<file path="config.mk">
export PLATFORM = asap7
export DESIGN_NAME = apb_rr_arbiter
export DESIGN_NICKNAME = d
export VERILOG_FILES = /design/src/rtl/apb_rr_arbiter.sv
export SDC_FILE = /design/constraint.sdc
export NUM_CORES = 1
export LEC_CHECK = 0
export ABC_CLOCK_PERIOD_IN_PS = 570
export BUFFER_PORTS_ARGS = -buffer_cell BUFx2_ASAP7_75t_R
export CORE_MARGIN = 1
export CORE_UTILIZATION = 52
export CORNER = BC
export CTS_CLUSTER_SIZE = 16
export DETAILED_ROUTE_END_ITERATION = 10
export PLACE_DENSITY = 0.95
export SLEW_MARGIN = 20
export SYNTH_ARGS = -nofsm -noshare
export SYNTH_HDL_FRONTEND = slang
export SYNTH_SLANG_ARGS = --single-unit
export TNS_END_PERCENT = 30
</file>
<file path="constraint.sdc">
# times in ps, capacitances in fF
create_clock -name clk -period 570 [get_ports clk]
set_input_delay 28.5 -clock clk [delete_from_list [all_inputs] [get_ports clk]]
set_output_delay 28.5 -clock clk [all_outputs]
set_load 2 [all_outputs]
</file>
<file path="src/rtl/apb_rr_arbiter.sv">
// Round-robin arbiter that shares one APB master port among NUM_REQ requesters.
// It runs the SETUP/ACCESS sequence for the winner and aborts the transfer if the slave stalls too long.
module apb_rr_arbiter #(
  parameter int NUM_REQ = 4,
  parameter int ADDR_W  = 32,
  parameter int DATA_W  = 32,
  parameter int TIMEOUT = 16
) (
  input  logic                      clk,
  input  logic                      reset,
  input  logic [NUM_REQ-1:0]        req_i,
  input  logic [NUM_REQ*ADDR_W-1:0] req_addr_i,
  input  logic [NUM_REQ-1:0]        req_write_i,
  input  logic [NUM_REQ*DATA_W-1:0] req_wdata_i,
  output logic [NUM_REQ-1:0]        gnt_o,
  output logic [NUM_REQ-1:0]        done_o,
  output logic [DATA_W-1:0]         rdata_o,
  output logic                      err_o,
  output logic                      psel_o,
  output logic                      penable_o,
  output logic                      pwrite_o,
  output logic [ADDR_W-1:0]         paddr_o,
  output logic [DATA_W-1:0]         pwdata_o,
  input  logic [DATA_W-1:0]         prdata_i,
  input  logic                      pready_i,
  input  logic                      pslverr_i
);

  localparam int IDX_W = $clog2(NUM_REQ);
  localparam int CNT_W = (TIMEOUT > 0) ? $clog2(TIMEOUT + 1) : 1;
  localparam logic [CNT_W-1:0] TO_CNT = CNT_W'(TIMEOUT);

  typedef enum logic [1:0] {IDLE, SETUP, ACCESS} state_t;

  state_t               state_q, state_d;
  logic [IDX_W-1:0]     last_q, last_d;
  logic [IDX_W-1:0]     owner_q, owner_d;
  logic [CNT_W-1:0]     cnt_q, cnt_d;
  logic [CNT_W-1:0]     cnt_inc;
  logic [ADDR_W-1:0]    paddr_q, paddr_d;
  logic                 pwrite_q, pwrite_d;
  logic [DATA_W-1:0]    pwdata_q, pwdata_d;
  logic [DATA_W-1:0]    rdata_q, rdata_d;
  logic                 err_q, err_d;
  logic [NUM_REQ-1:0]   done_q, done_d;
  logic [IDX_W:0]       pick;
  logic [IDX_W-1:0]     win;
  logic                 found;

  // Returns {found, index} of the first requester strictly after 'last', wrapping.
  function automatic logic [IDX_W:0] rr_pick(input logic [NUM_REQ-1:0] req,
                                             input logic [IDX_W-1:0]   last);
    logic [IDX_W:0] res;
    int             idx;
    res = '0;
    for (int k = 1; k <= NUM_REQ; k++) begin
      idx = int'(last) + k;
      if (idx >= NUM_REQ) idx = idx - NUM_REQ;
      if (!res[IDX_W] && req[IDX_W'(idx)]) res = {1'b1, IDX_W'(idx)};
    end
    return res;
  endfunction

  assign pick    = rr_pick(req_i, last_q);
  assign win     = pick[IDX_W-1:0];
  assign found   = pick[IDX_W];
  assign cnt_inc = cnt_q + CNT_W'(1);

  always_comb begin
    state_d  = state_q;
    last_d   = last_q;
    owner_d  = owner_q;
    cnt_d    = cnt_q;
    paddr_d  = paddr_q;
    pwrite_d = pwrite_q;
    pwdata_d = pwdata_q;
    rdata_d  = rdata_q;
    err_d    = err_q;
    done_d   = '0;
    case (state_q)
      IDLE: begin
        if (found) begin
          paddr_d  = req_addr_i[int'(win)*ADDR_W +: ADDR_W];
          pwdata_d = req_wdata_i[int'(win)*DATA_W +: DATA_W];
          pwrite_d = req_write_i[win];
          owner_d  = win;
          last_d   = win;
          cnt_d    = '0;
          state_d  = SETUP;
        end
      end
      SETUP: begin
        state_d = ACCESS;
      end
      ACCESS: begin
        if (pready_i) begin
          rdata_d         = prdata_i;
          err_d           = pslverr_i;
          done_d[owner_q] = 1'b1;
          state_d         = IDLE;
        end else if (TIMEOUT != 0 && cnt_inc == TO_CNT) begin
          // Abort fires at equality, so the counter never wraps.
          rdata_d         = '0;
          err_d           = 1'b1;
          done_d[owner_q] = 1'b1;
          state_d         = IDLE;
        end else if (TIMEOUT != 0) begin
          cnt_d = cnt_inc;
        end
      end
      default: state_d = IDLE;
    endcase
  end

  always_ff @(posedge clk or posedge reset) begin
    if (reset) begin
      state_q  <= IDLE;
      last_q   <= IDX_W'(NUM_REQ - 1);
      owner_q  <= '0;
      cnt_q    <= '0;
      paddr_q  <= '0;
      pwrite_q <= 1'b0;
      pwdata_q <= '0;
      rdata_q  <= '0;
      err_q    <= 1'b0;
      done_q   <= '0;
    end else begin
      state_q  <= state_d;
      last_q   <= last_d;
      owner_q  <= owner_d;
      cnt_q    <= cnt_d;
      paddr_q  <= paddr_d;
      pwrite_q <= pwrite_d;
      pwdata_q <= pwdata_d;
      rdata_q  <= rdata_d;
      err_q    <= err_d;
      done_q   <= done_d;
    end
  end

  // Grant is combinational in IDLE; held off while reset is asserted so outputs read 0.
  assign gnt_o     = (state_q == IDLE && found && !reset) ? (NUM_REQ'(1) << win) : '0;
  assign done_o    = done_q;
  assign rdata_o   = rdata_q;
  assign err_o     = err_q;
  assign psel_o    = (state_q != IDLE);
  assign penable_o = (state_q == ACCESS);
  assign pwrite_o  = pwrite_q;
  assign paddr_o   = paddr_q;
  assign pwdata_o  = pwdata_q;

endmodule

</file>
* Yosys cells after proc, flatten, opt, wreduce, memory -nomap -nowiden
Index checks and enable logic that the tools add are counted.
Cells by class: magnitude comparators 11, shifts and indexed selects 3, $add $sub $neg 9, equal/unequal tests 7, reductions and logical operators 18, mux-type cells 40
Operators with widths (count):
- $shiftx 128x8->32 | 2
- $mux 32 | 2
- $lt 2x4->1 const B | 4
- $mux 4 | 4
- $mux 5 | 3
- $mux 2 | 7
- $mux 1 | 12
- $mux 3 | 4
- $bmux 1 s2 | 5
- $pmux 5 s2 | 1
- $ge 3x3->1 const B | 3
- $sub 2x1->2 const B | 4
- $add 2x2->3 const B | 2
- $logic_and 1x1->1 | 6
- $lt 2x3->1 const B | 2
- $ne 2x2->1 const B | 3
- $pmux 2 s3 | 1
- $reduce_and 2->1 | 3
- $reduce_bool 2->1 | 3
- $add 5x1->5 const B | 1
- $eq 5x5->1 const B | 1
- $add 2x3->4 const B | 1
- $ge 4x3->1 const B | 1
- $logic_not 1->1 | 4
- 9 further kinds | 9
Storage, ports and cells: flip-flop bits (word level) 113, input port bits 300, word-level logic and storage cells 98

* Logic depth before layout (Yosys ltp)
Gate-level depths: netlist of the first run.
depth in word-level cells 19, depth in mapped cells 8

* Least setup slack after synthesis of the first run
No wires, ideal clock.
path kind input-to-output, from in reset, to out gnt_o[0], arrival time 335.6 ps, stages 3, buffers on the path 0, path slack 205.9 ps, cells stage by stage INVx1 -> AND2x2 -> AND2x2
On the way: cells in the longest elaborated chain, start to end 3
Ends and longest elaborated chain:
- from (decl) | line 10 | input logic reset,
- $logic_not 1->1 | line 142 | assign gnt_o = (state_q == IDLE && found && !reset) ? (NUM_REQ'(1) << win) : '0;
- $logic_and 1x1->1 | line 142
- $mux 4 | line 142
- to (decl) | line 15 | output logic [NUM_REQ-1:0] gnt_o,
Every way passes these cells.

* Worst setup path after layout of the first run
from reg last_q[0], to reg paddr_q[22] (netlist: paddr_o[22])
On the way: cells in the longest elaborated chain, start to end 17, elaborated cells on any way between the ends 40
Ends and longest elaborated chain:
- from (decl) | line 36 | logic [IDX_W-1:0] last_q, last_d;
- from (signal assigned) | line 118 | last_q <= IDX_W'(NUM_REQ - 1);
- from (signal assigned) | line 129 | last_q <= last_d;
- $add 2x1->3 | line 57 | idx = int'(last) + k;
- $ge 3x3->1 / $sub 2x1->2 (equally long branches) | line 58 | if (idx >= NUM_REQ) idx = idx - NUM_REQ;
- $mux 2 | line 58
- $bmux 1 s2 | line 59 | if (!res[IDX_W] && req[IDX_W'(idx)]) res = {1'b1, IDX_W'(idx)};
- $mux 1 (not written as such) (2 in a row) | line 59
- $mux 3 | line 59
- $logic_not 1->1 | line 59
- $logic_and 1x1->1 | line 59
- $mux 3 | line 59
- $logic_not 1->1 | line 59
- $logic_and 1x1->1 | line 59
- $mux 3 | line 59
- $logic_not 1->1 | line 59
- $logic_and 1x1->1 | line 59
- $mux 3 * | line 59
- $shiftx 128x8->32 / $reduce_and 2->1 (equally long branches)
- to (signal assigned) | line 132 | paddr_q <= paddr_d;
- to (decl) | line 40 | logic [ADDR_W-1:0] paddr_q, paddr_d;
Mark *: on every way between the ends. The rest lies on a longest branch, timed or not. The select of a mux whose other input is x is not followed. A chain may end at the register's enable or synchronous reset.

==> results.sh, run 1 <==
export IMPL_status="finished, final reports clean"
export IMPL_clk_transition_reported_paths_ps=14
export IMPL_max_cap_violations=0
export IMPL_required_ps=618
export IMPL_slew_headroom_pct=20.81
export IMPL_drt_iter0_markers=501
export IMPL_rsz0062_at_grt="no"
export IMPL_fin_crit_sh_pct=62.09
export IMPL_drc=0
export IMPL_setup_violations=0
export IMPL_viasPerCell=7.467
export IMPL_finalMaxSlewViolations=0
export IMPL_syn_inst=719
export IMPL_cts_htree_levels=4
export IMPL_portBuffers=407
export IMPL_wl_per_cell_um=2.652
export IMPL_gpl_final_weighted_congestion=0.5945
export IMPL_die_w_um=16.24
export IMPL_grt_overflow=0
export IMPL_dr_wl_m3_mm=1.958
export IMPL_vias=11280
export IMPL_clk_latency_ps=63
export IMPL_die_area_sq_um=263.9
export IMPL_wl_m4_um=728
export IMPL_yosys_warnings=1
export IMPL_path_max_fanout=69
export IMPL_area_delta_synth_final_pct=49.62
export IMPL_cts_root_buf="BUFx4"
export IMPL_hold_viol=0
export IMPL_p_leak_nw=74.25
export IMPL_fin_setup_tns_ps=0
export IMPL_grt_pass1_vias=10690
export IMPL_first_pass_iters=5
export IMPL_fin_crit_ps=353.9
export IMPL_final_cell_mix="602 x BUFx2, 135 x AND3x1, 114 x INVx1"
export IMPL_cp_end_kind="flip-flop"
export IMPL_grt_max_degree=84
export IMPL_tightestPinTransition_ps=253.4
export IMPL_coreArea_sq_um=199.4
export IMPL_drt_m2_wl_um=977
export IMPL_final_nets=1694
export IMPL_place_area_sq_um=138.4
export IMPL_totalWireLength_mm=4.007
export IMPL_max_freq_mhz=2826
export IMPL_cts_sinks=113
export IMPL_critPathLaunchType="flip-flop"
export IMPL_drt_antenna_violating_nets=0
export IMPL_worst_setup_path_type="reg2reg"
export IMPL_synth_distinct_cells=33
export IMPL_vdd_drop_max_mv=5.351
export IMPL_grt_total_usage_pct=17.79
export IMPL_hp_class="in2reg"
export IMPL_final_util_pct=79.18
export IMPL_syn_cell_area_sq_um=105.5
export IMPL_crit_arrival_ps=401
export IMPL_ys_ff_latch=113
export IMPL_post_cts_resized=0
export IMPL_post_synth_cell_area_avg_sq_um=0.1468
export IMPL_drive_above_1_share_pct=52.24
export IMPL_hpwl_mm=2.559
export IMPL_p_per_area_mw_per_mm2=15550
export IMPL_start_util_pct=52.92
export IMPL_fin_area_sq_um=157.9
export IMPL_cts_tree="done"
export IMPL_grt_pass1_wl_mm=5.802
export IMPL_fp_row_count=52
export IMPL_antenna_cells=0
export IMPL_ios=408
export IMPL_synth_seq_area_share_pct=40.60
export IMPL_fin_skew_ps=4.360
export IMPL_final_common_cell="BUFx2"
export IMPL_cts_made_buffers=17
export IMPL_regToRegSetupSlack_ps=216
export IMPL_cts_max_path_buffers=2
export IMPL_die_y_um=16.24
## logic make-up after synthesis
kind of cell	share of synthesized area (%)
xor gates and xnor gates	0.1520
AOI/OAI and AO/OA	29.09
buffers and inverters	10.76
DFF	40.60
and+or+nand+nor	19.36
other	0.04145
## cells in the mapped netlist (all sizes together)
library cell | count | area share (%)
AOI211 | 1 | 0.17
OR4 | 2 | 0.19
OR3 | 5 | 0.43
XNOR2 | 1 | 0.15
AOI22 | 1 | 0.14
AOI221 | 1 | 0.19
AO32 | 32 | 3.5
BUF | 68 | 5.9
OAI21 | 3 | 0.33
DFFASRHQN | 113 | 41
AND2 | 12 | 1.1
AND4 | 1 | 0.097
AO21 | 5 | 0.41
TIEHI | 1 | 0.041
NOR2 | 4 | 0.33
OA211 | 1 | 0.11
NOR3 | 1 | 0.15
AOI21 | 7 | 0.77
INV | 117 | 4.9
OA31 | 66 | 14
NAND2 | 70 | 5.9
AND3 | 135 | 11
AO221 | 67 | 9.3
OA21 | 5 | 0.48
## cell type report
cell class              count  area (sq um)
multi-input cells         420         51.29
flip-flops and latches    113         42.84
repair buffers            612         45.31
well taps                 104         3.033
tie cells                 113         4.943
fillers                   722         41.52
clock inverters            15         1.910
clock buffers              17         3.368
inverters                 117         5.176
## stage by stage
step	hold slack (ps)	total power, mW	instances	setup WS [ps]
floorplan	33.05	1.607	831	205.9
global placement	40.34	1.825	1279	261.2
detailed placement	40.57	1.860	1284	254.6
CTS	0.4861	2.378	1511	223.8
global route	0.8895	2.493	1511	210.5
finish	1.778	2.455	1511	216.1
## repair_timing
item / 4_1_cts / 5_1_grt
endpoints found under the hold margin: 98 / 0
setup buffers: 0 / 0
hold buffers: 195 / 0
## flip-flops by register name, indices dropped and copies added (netlist names)
register and flops:
cnt_q 5, done_o 4, err_o 1, last_q 2
owner_q 2, paddr_o 32, pwdata_o 32, pwrite_o 1
rdata_o 32, state_q 2
## report_power, final
part           internal (mW)  switching (mW)  leakage [nW]  total, mW
Sequential             0.514           0.110          13.2      0.623
Clock                  0.185           0.160          4.38      0.345
Combinational          0.768           0.718          56.6       1.49
Total                   1.47           0.988          74.2       2.45
## per-layer routing
layer	share of wire, %	GRT usage [%]
M7	0	0
M6	0.025	0
M5	8.5	8.020
M4	18	8.412
M3	49	37.44
M2	24	33.24
## path summary, 6_finish.rpt
| kind | from | endpoint | cells past startpoint |
|---|---|---|---|
| worst min register to register | cnt_q[4]$_DFFE_PP0P_ | cnt_q[4]$_DFFE_PP0P_ | 1 |
| worst max-delay path | last_q[0]$_DFFE_PP1P_ | paddr_o[22]$_DFFE_PP0P_ | 7 |
| worst max register to register | last_q[0]$_DFFE_PP1P_ | paddr_o[22]$_DFFE_PP0P_ | 7 |
| worst min-delay path | req_wdata_i[32] | pwdata_o[0]$_DFFE_PP0P_ | 4 |
| max in group asynchronous | reset | last_q[1]$_DFFE_PP1P_ | 4 |
| min in group asynchronous | reset | pwdata_o[8]$_DFFE_PP0P_ | 3 |
## worst max-delay path: stages (launching register included)
cell and delay [ps]:
DFFASRHQNx1 70, AND2x4 27, OR3x2 29, NAND2x2 59, BUFx3 53, AND3x1 27, OA31x2 23, BUFx2 13
(Power assumes the default switching activity.)
==> run 2: changes to the inputs <==
--- a/config.mk
+++ b/config.mk
@@ -5,14 +5,15 @@
 export SDC_FILE = /design/constraint.sdc
 export NUM_CORES = 1
 export LEC_CHECK = 0
-export ABC_CLOCK_PERIOD_IN_PS = 570
+export ABC_AREA = 1
+export ABC_CLOCK_PERIOD_IN_PS = 290
 export BUFFER_PORTS_ARGS = -buffer_cell BUFx2_ASAP7_75t_R
 export CORE_MARGIN = 1
-export CORE_UTILIZATION = 52
+export CORE_UTILIZATION = 47
 export CORNER = BC
 export CTS_CLUSTER_SIZE = 16
 export DETAILED_ROUTE_END_ITERATION = 10
-export PLACE_DENSITY = 0.95
+export PLACE_DENSITY = 0.89
 export SLEW_MARGIN = 20
 export SYNTH_ARGS = -nofsm -noshare
 export SYNTH_HDL_FRONTEND = slang
==> constraint.sdc (replaced) <==
# times in ps, capacitances in fF
create_clock -name clk -period 290 [get_ports clk]
set_input_delay 14.5 -clock clk [delete_from_list [all_inputs] [get_ports clk]]
set_output_delay 14.5 -clock clk [all_outputs]
set_load 2 [all_outputs]
==> run 2 against run 1 <==
Effect of this change:
- the flow now finishes with violations (setup timing)
- core utilization grew 4.5 points
- worst setup slack lost 230 ps
- first-iteration DRC count shrank 31%
- worst hold slack lost 0.58 ps
- routed wire length grew 54%
- critical path depth grew 5
- final area grew 51%
- via count grew 49%
- count of clock-buffer cells in the layout is the same
- flip-flop and latch count is the same
- register-to-register slack lost 220 ps
==> results.sh, run 2 <==
export IMPL_fin_skew_ps=4.110
export IMPL_max_freq_mhz=3248
export IMPL_fill_cells=941
export IMPL_synth_seq_area_share_pct=31.31
export IMPL_ios=408
export IMPL_drt_iter0_markers=347
export IMPL_grt_max_degree=47
export IMPL_cp_cell_sequence="BUFx6f > INVx6 > NAND2x2 > NAND2x1 > NOR2x1 > NOR2x2 > AND2x2 > OAI21x1 > INVx2 > NOR2x2 > AND3x1 > BUFx3"
export IMPL_grt_total_usage_pct=15.51
export IMPL_critPathLaunchType="flip-flop"
export IMPL_worst_slack_ps=-17.90
export IMPL_start_util_pct=48.05
export IMPL_synth_top_cells_by_count="167 x OAI21x1, 152 x AOI21x1, 140 x INVx1"
export IMPL_critPathCapture="gnt_o[0]"
export IMPL_die_area_sq_um=363.4
export IMPL_worst_setup_path_type="reg2out"
export IMPL_dr_wl_m3_mm=3.225
export IMPL_wl_per_cell_um=2.565
export IMPL_fp_row_count=62
export IMPL_violations="setup timing"
export IMPL_fin_cells=2405
export IMPL_critical_path_slowest_cell="DFFASRHQNx1"
export IMPL_place_ws_ps=8.150
export IMPL_final_util_pct=83.67
export IMPL_netlist_area_leader_share_pct=31.31
export IMPL_hp_class="in2reg"
export IMPL_cts_sinks=113
export IMPL_area_delta_synth_final_pct=74.12
export IMPL_drt_m2_wl_mm=1.567
export IMPL_status="finished with violations"
export IMPL_yosys_warnings=1
export IMPL_cts_made_buffers=17
export IMPL_cts_tree="done"
export IMPL_final_cell_mix="1098 x BUFx2, 167 x OAI21x1, 152 x AOI21x1"
export IMPL_synthFlopType="DFFASRHQNx1"
export IMPL_viasPerCell=6.980
export IMPL_drc=0
export IMPL_drt_antenna_violating_nets=0
export IMPL_first_pass_iters=6
export IMPL_cts_htree_levels=4
export IMPL_coreArea_sq_um=284.7
export IMPL_slew_headroom_pct=55.57
export IMPL_crit_buf_inv=4
export IMPL_hpwl_mm=2.982
export IMPL_post_synth_cell_area_avg_sq_um=0.1334
export IMPL_yosysMostFrequentCell="OAI21x1"
export IMPL_syn_cell_area_sq_um=136.8
export IMPL_rsz0062_at_grt="yes"
export IMPL_portBuffers=407
export IMPL_die_y_um=19.06
export IMPL_syn_inst=1026
export IMPL_totalWireLength_mm=6.168
export IMPL_tightestPinTransition_ps=142.2
export IMPL_antenna_cells=0
export IMPL_path_depth=12
export IMPL_vias=16790
export IMPL_required_ps=276
export IMPL_final_common_cell="BUFx2"
export IMPL_hold_viol=0
export IMPL_cts_root_buf="BUFx4"
export IMPL_cpPeakStageDelay_ps=46
export IMPL_fin_crit_ps=307.9
export IMPL_grt_overflow=0
export IMPL_regToRegSetupSlack_ps=-5
export IMPL_synth_distinct_cells=27
export IMPL_clk_transition_reported_paths_ps=14
export IMPL_drive_above_1_share_pct=56.25
export IMPL_final_nets=2568
export IMPL_cts_max_path_buffers=2
export IMPL_gpl_final_weighted_congestion=0.5718
export IMPL_max_cap_violations=0
export IMPL_yosys_top_cells_area="DFFASRHQNx1 31%, OAI21x1 14%, NAND3x1 13%"
export IMPL_die_w_um=19.06
export IMPL_cp_startpoint="last_q[0]$_DFFE_PP1P_"
export IMPL_ys_ff_latch=113
export IMPL_finalMaxSlewViolations=0
export IMPL_numPlacedInstances=1641
export IMPL_crit_arrival_ps=293
export IMPL_path_common_cell="NOR2x2"
export IMPL_crit_family="simple AND/OR/NAND/NOR gates"
export IMPL_async_flop_share_pct=100.0
export IMPL_cp_end_kind="output pin"
export IMPL_setup_violations=21
export IMPL_worstReg2RegStart="last_q[0]$_DFFE_PP1P_"
export IMPL_reg2reg_to="paddr_o[26]$_DFFE_PP0P_"
export IMPL_grt_pass1_vias=13750
export IMPL_synth_top_area_cell="DFFASRHQNx1"
export IMPL_wl_m4_um=810
export IMPL_grt_pass1_wl_mm=7.131
export IMPL_reg2reg_depth=15
export IMPL_path_max_fanout=6
export IMPL_clk_latency_ps=63
export IMPL_fin_crit_sh_pct=106.2
[run 2: cell count changes after synthesis, sizes merged, moves of 15 or more]
cell   delta
INV      +28
AO32     -32
OAI21   +164
AND2     +15
AOI21   +145
AND3    -124
NOR2     +15
AO22     +32
OA31     -66
AO221    -67
NAND2    +60
NAND3   +113
BUF      +19
[run 2: repair_timing]
item / CTS / global route
gates cloned: 2 / 2
gates resized for setup: 26 / 39
pin swaps: 19 / 10
setup endpoints to repair: 4 / 64
setup buffers: 21 / 10
endpoints found under the hold margin: 144 / 80
hold buffers: 340 / 360
[run 2: through the flow]
stage | TNS [ps] | hold slack (ps) | area, sq um
6_report | -100.1 | 1.199 | 238.3
3_5_place_dp | 0 | 29.49 | 174.7
3_3_place_gp | 0 | 29.09 | 174.7
5_1_grt | -368.8 | 0.05451 | 238.3
2_1_floorplan | 0 | 16.26 | 141.7
4_1_cts | -45.64 | -24.38 | 209.0
[run 2: how the worst min path moves through the flow]
| stage | slack, ps | cells past startpoint | start | end |
|---|---|---|---|---|
| 2_1_floorplan | 16 | 2 | pslverr_i | err_o$_DFFE_PP0P_ |
| 3_3_place_gp | 29 | 3 | pslverr_i | err_o$_DFFE_PP0P_ |
| 3_5_place_dp | 29 | 3 | pslverr_i | err_o$_DFFE_PP0P_ |
| 4_1_cts | -24 | 4 | req_addr_i[89] | paddr_o[25]$_DFFE_PP0P_ |
| 5_1_grt | 0.05 | 5 | prdata_i[9] | rdata_o[9]$_DFFE_PP0P_ |
| 6_report | 1 | 6 | req_wdata_i[6] | pwdata_o[6]$_DFFE_PP0P_ |
[run 2: tightest hold or removal path, stage by stage]
cell     delay (ps)
BUFx2            10
BUFx2            13
BUFx2            13
AOI21x1           7
BUFx2            13
AOI21x1           6
[run 2: final cells by class]
type / count / area, sq um / area share [%]
Clock buffer: 17 / 3.368 / 1.414
Clock inverter: 15 / 3.149 / 1.322
Inverter: 145 / 6.823 / 2.864
Multi-Input combinational cell: 680 / 80.61 / 33.84
Sequential cell: 113 / 42.84 / 17.98
Tap cell: 124 / 3.616 / 1.518
Tie cell: 113 / 4.943 / 2.075
Timing Repair Buffer: 1198 / 92.90 / 38.99
[run 2: kinds of logic (layout without fill, tap and decap cells)]
family	Yosys count	in the layout	synth area share, %
AOI/OAI and AO/OA	361	361	30.97
and+or+nand+nor	318	318	27.35
buffers and inverters	232	1375	10.22
DFF	113	113	31.31
other	1	113	0.03197
xor gates and xnor gates	1	1	0.1172
[run 2: per-layer routing]
layer	global-route usage [%]	part of all wire, %
M7	0	0.049
M2	29.83	25
M4	6.288	13
M6	0	0.016
M5	6.731	9.1
M3	32.93	52
Power of run 2 is not shown: default switching activity piles up to over one toggle a cycle in this logic, so the estimate is an artifact.
==> run 3: changes to the inputs <==
--- a/config.mk
+++ b/config.mk
@@ -5,15 +5,14 @@
 export SDC_FILE = /design/constraint.sdc
 export NUM_CORES = 1
 export LEC_CHECK = 0
-export ABC_AREA = 1
 export ABC_CLOCK_PERIOD_IN_PS = 290
 export BUFFER_PORTS_ARGS = -buffer_cell BUFx2_ASAP7_75t_R
 export CORE_MARGIN = 1
-export CORE_UTILIZATION = 47
+export CORE_UTILIZATION = 44
 export CORNER = BC
 export CTS_CLUSTER_SIZE = 16
 export DETAILED_ROUTE_END_ITERATION = 10
-export PLACE_DENSITY = 0.89
+export PLACE_DENSITY = 0.88
 export SLEW_MARGIN = 20
 export SYNTH_ARGS = -nofsm -noshare
 export SYNTH_HDL_FRONTEND = slang
==> run 3 against run 2 <==
Effect of this change:
- the flow now finishes without violations
- register-to-register slack improved by 8 ps
- worst hold slack improved by 0.20 ps
- die area fell by 16%
- count of clock-buffer cells in the layout rose by 6
- final area fell by 25%
- worst setup slack improved by 22 ps
- critical path type is now reg2reg
- highest routed layer unchanged
==> results.sh, run 3 (synthesis results as in run 1) <==
export IMPL_status="finished, final reports clean"
export IMPL_grt_pass1_wl_mm=5.878
export IMPL_required_ps=338
export IMPL_max_freq_mhz=3492
export IMPL_path_common_cell="BUFx2"
export IMPL_cts_htree_levels=4
export IMPL_vdd_drop_max_mv=11.21
export IMPL_cp_cell_sequence="INVx3 > AO221x1 > AOI21x1 > BUFx6f > AND3x1 > BUFx2 > OA31x2 > BUFx2 > BUFx2"
export IMPL_finalMaxSlewViolations=0
export IMPL_fin_skew_ps=3.562
export IMPL_area_delta_synth_final_pct=68.72
export IMPL_gpl_final_weighted_congestion=0.5972
export IMPL_viasPerCell=7.227
export IMPL_cp_end_kind="flip-flop"
export IMPL_seq_area_sq_um=42.84
export IMPL_clk_transition_reported_paths_ps=12
export IMPL_die_y_um=17.49
export IMPL_cts_tree="done"
export IMPL_place_ws_ps=48.54
export IMPL_hpwl_mm=2.453
export IMPL_worst_slack_ps=3.624
export IMPL_clk_latency_ps=61
export IMPL_ios=408
export IMPL_max_cap_violations=0
export IMPL_die_w_um=17.49
export IMPL_final_nets=1970
export IMPL_start_util_pct=44.39
export IMPL_cts_sinks=113
export IMPL_crit_arrival_ps=334
export IMPL_fill_cells=826
export IMPL_totalWireLength_mm=4.862
export IMPL_fp_row_count=57
export IMPL_p_per_area_mw_per_mm2=30200
export IMPL_setup_violations=0
export IMPL_path_max_fanout=28
export IMPL_hp_class="in2reg"
export IMPL_final_cell_mix="865 x BUFx2, 135 x AND3x1, 114 x INVx1"
export IMPL_grt_total_usage_pct=15.38
export IMPL_cpPeakStageDelay_ps=67
export IMPL_drc=0
export IMPL_vias=12980
export IMPL_coreArea_sq_um=237.7
export IMPL_slew_headroom_pct=62.47
export IMPL_grt_max_degree=54
export IMPL_drt_antenna_violating_nets=0
export IMPL_die_area_sq_um=305.7
export IMPL_final_common_cell="BUFx2"
export IMPL_post_cts_resized=0
export IMPL_fin_crit_sh_pct=98.75
export IMPL_fin_crit_ps=286.4
export IMPL_antenna_cells=0
export IMPL_tightestPinTransition_ps=120.1
export IMPL_critical_path_slowest_cell="DFFASRHQNx1"
export IMPL_cts_max_path_buffers=2
export IMPL_p_leak_nw=87.25
export IMPL_final_util_pct=74.90
export IMPL_critPathLaunchType="flip-flop"
export IMPL_cts_root_buf="BUFx4"
export IMPL_first_pass_iters=4
export IMPL_wl_per_cell_um=2.707
export IMPL_grt_pass1_vias=11230
export IMPL_worst_setup_path_type="reg2reg"
export IMPL_drive_above_1_share_pct=60.05
export IMPL_cts_made_buffers=17
export IMPL_portBuffers=407
export IMPL_grt_overflow=0
export IMPL_drt_iter0_markers=380
export IMPL_hold_viol=0
export IMPL_multiInputGateArea_sq_um=51.29
-- run 3: layout make-up --
cell class                      instances  area share (%)
Clock buffer                           23           2.375
Sequential cell                       113           24.06
Multi-Input combinational cell        420           28.81
Inverter                              117           2.907
Tap cell                              114           1.867
Tie cell                              113           2.776
Clock inverter                          8          0.3604
Timing Repair Buffer                  888           36.84
-- run 3: what timing repair did --
item | 4_1_cts | 5_1_grt
hold buffers | 269 | 186
setup endpoints to repair | 0 | 4
hold endpoints to repair | 120 | 67
setup buffers | 0 | 3
-- run 3: critical path, delay by kind of cell (launching register included) --
kind	cells	cell delay, ps
and+or+nand+nor	1	22
buffers and inverters	5	81
AOI/OAI and AO/OA	3	89
DFF	1	67
-- run 3: path summary, 6_finish.rpt --
check	from	end	slack [ps]	cells past startpoint
max in group asynchronous	reset	last_q[1]$_DFFE_PP1P_	244	5
hold / removal	req_wdata_i[6]	pwdata_o[6]$_DFFE_PP0P_	1	4
hold reg to reg	cnt_q[4]$_DFFE_PP0P_	cnt_q[4]$_DFFE_PP0P_	41	1
min in group asynchronous	reset	rdata_o[7]$_DFFE_PP0P_	3	5
setup / recovery	last_q[1]$_DFFE_PP1P_	pwdata_o[1]$_DFFE_PP0P_	4	9
setup reg to reg	last_q[1]$_DFFE_PP1P_	pwdata_o[1]$_DFFE_PP0P_	4	9
-- run 3: where the power goes --
group          switching [mW]  internal [mW]  total (mW)
clock                   0.276          0.414       0.690
combinational            1.62           1.83        3.45
sequential              0.224           1.01        1.23
-- run 3: per-stage QoR --
stage	TNS [ps]	area [sq um]	power (mW)	std cells	hold slack, ps
after floorplan	0	110.4	3.154	831	19.05
after CTS	0	164.2	4.745	1607	-23.04
after global routing	-3.770	178.0	5.466	1796	-1.486
final	0	178.0	5.377	1796	1.394
after global placement	0	139.7	3.628	1307	30.73
after detailed placement	0	139.7	3.662	1307	30.81
-- run 3: per-layer routing --
| layer | part of all wire, % | vias to the layer above | track usage (%) | routed length (um) |
|---|---|---|---|---|
| M1 | - | 4375 | - | - |
| M2 | 23 | 6378 | 28.90 | 1123 |
| M3 | 50 | 1793 | 31.84 | 2448 |
| M4 | 17 | 429 | 6.735 | 836 |
| M5 | 9.2 | 2 | 7.998 | 449 |
| M6 | 0 | 2 | 0.02062 | 0 |
| M7 | 0.082 | - | 0.1312 | 4 |
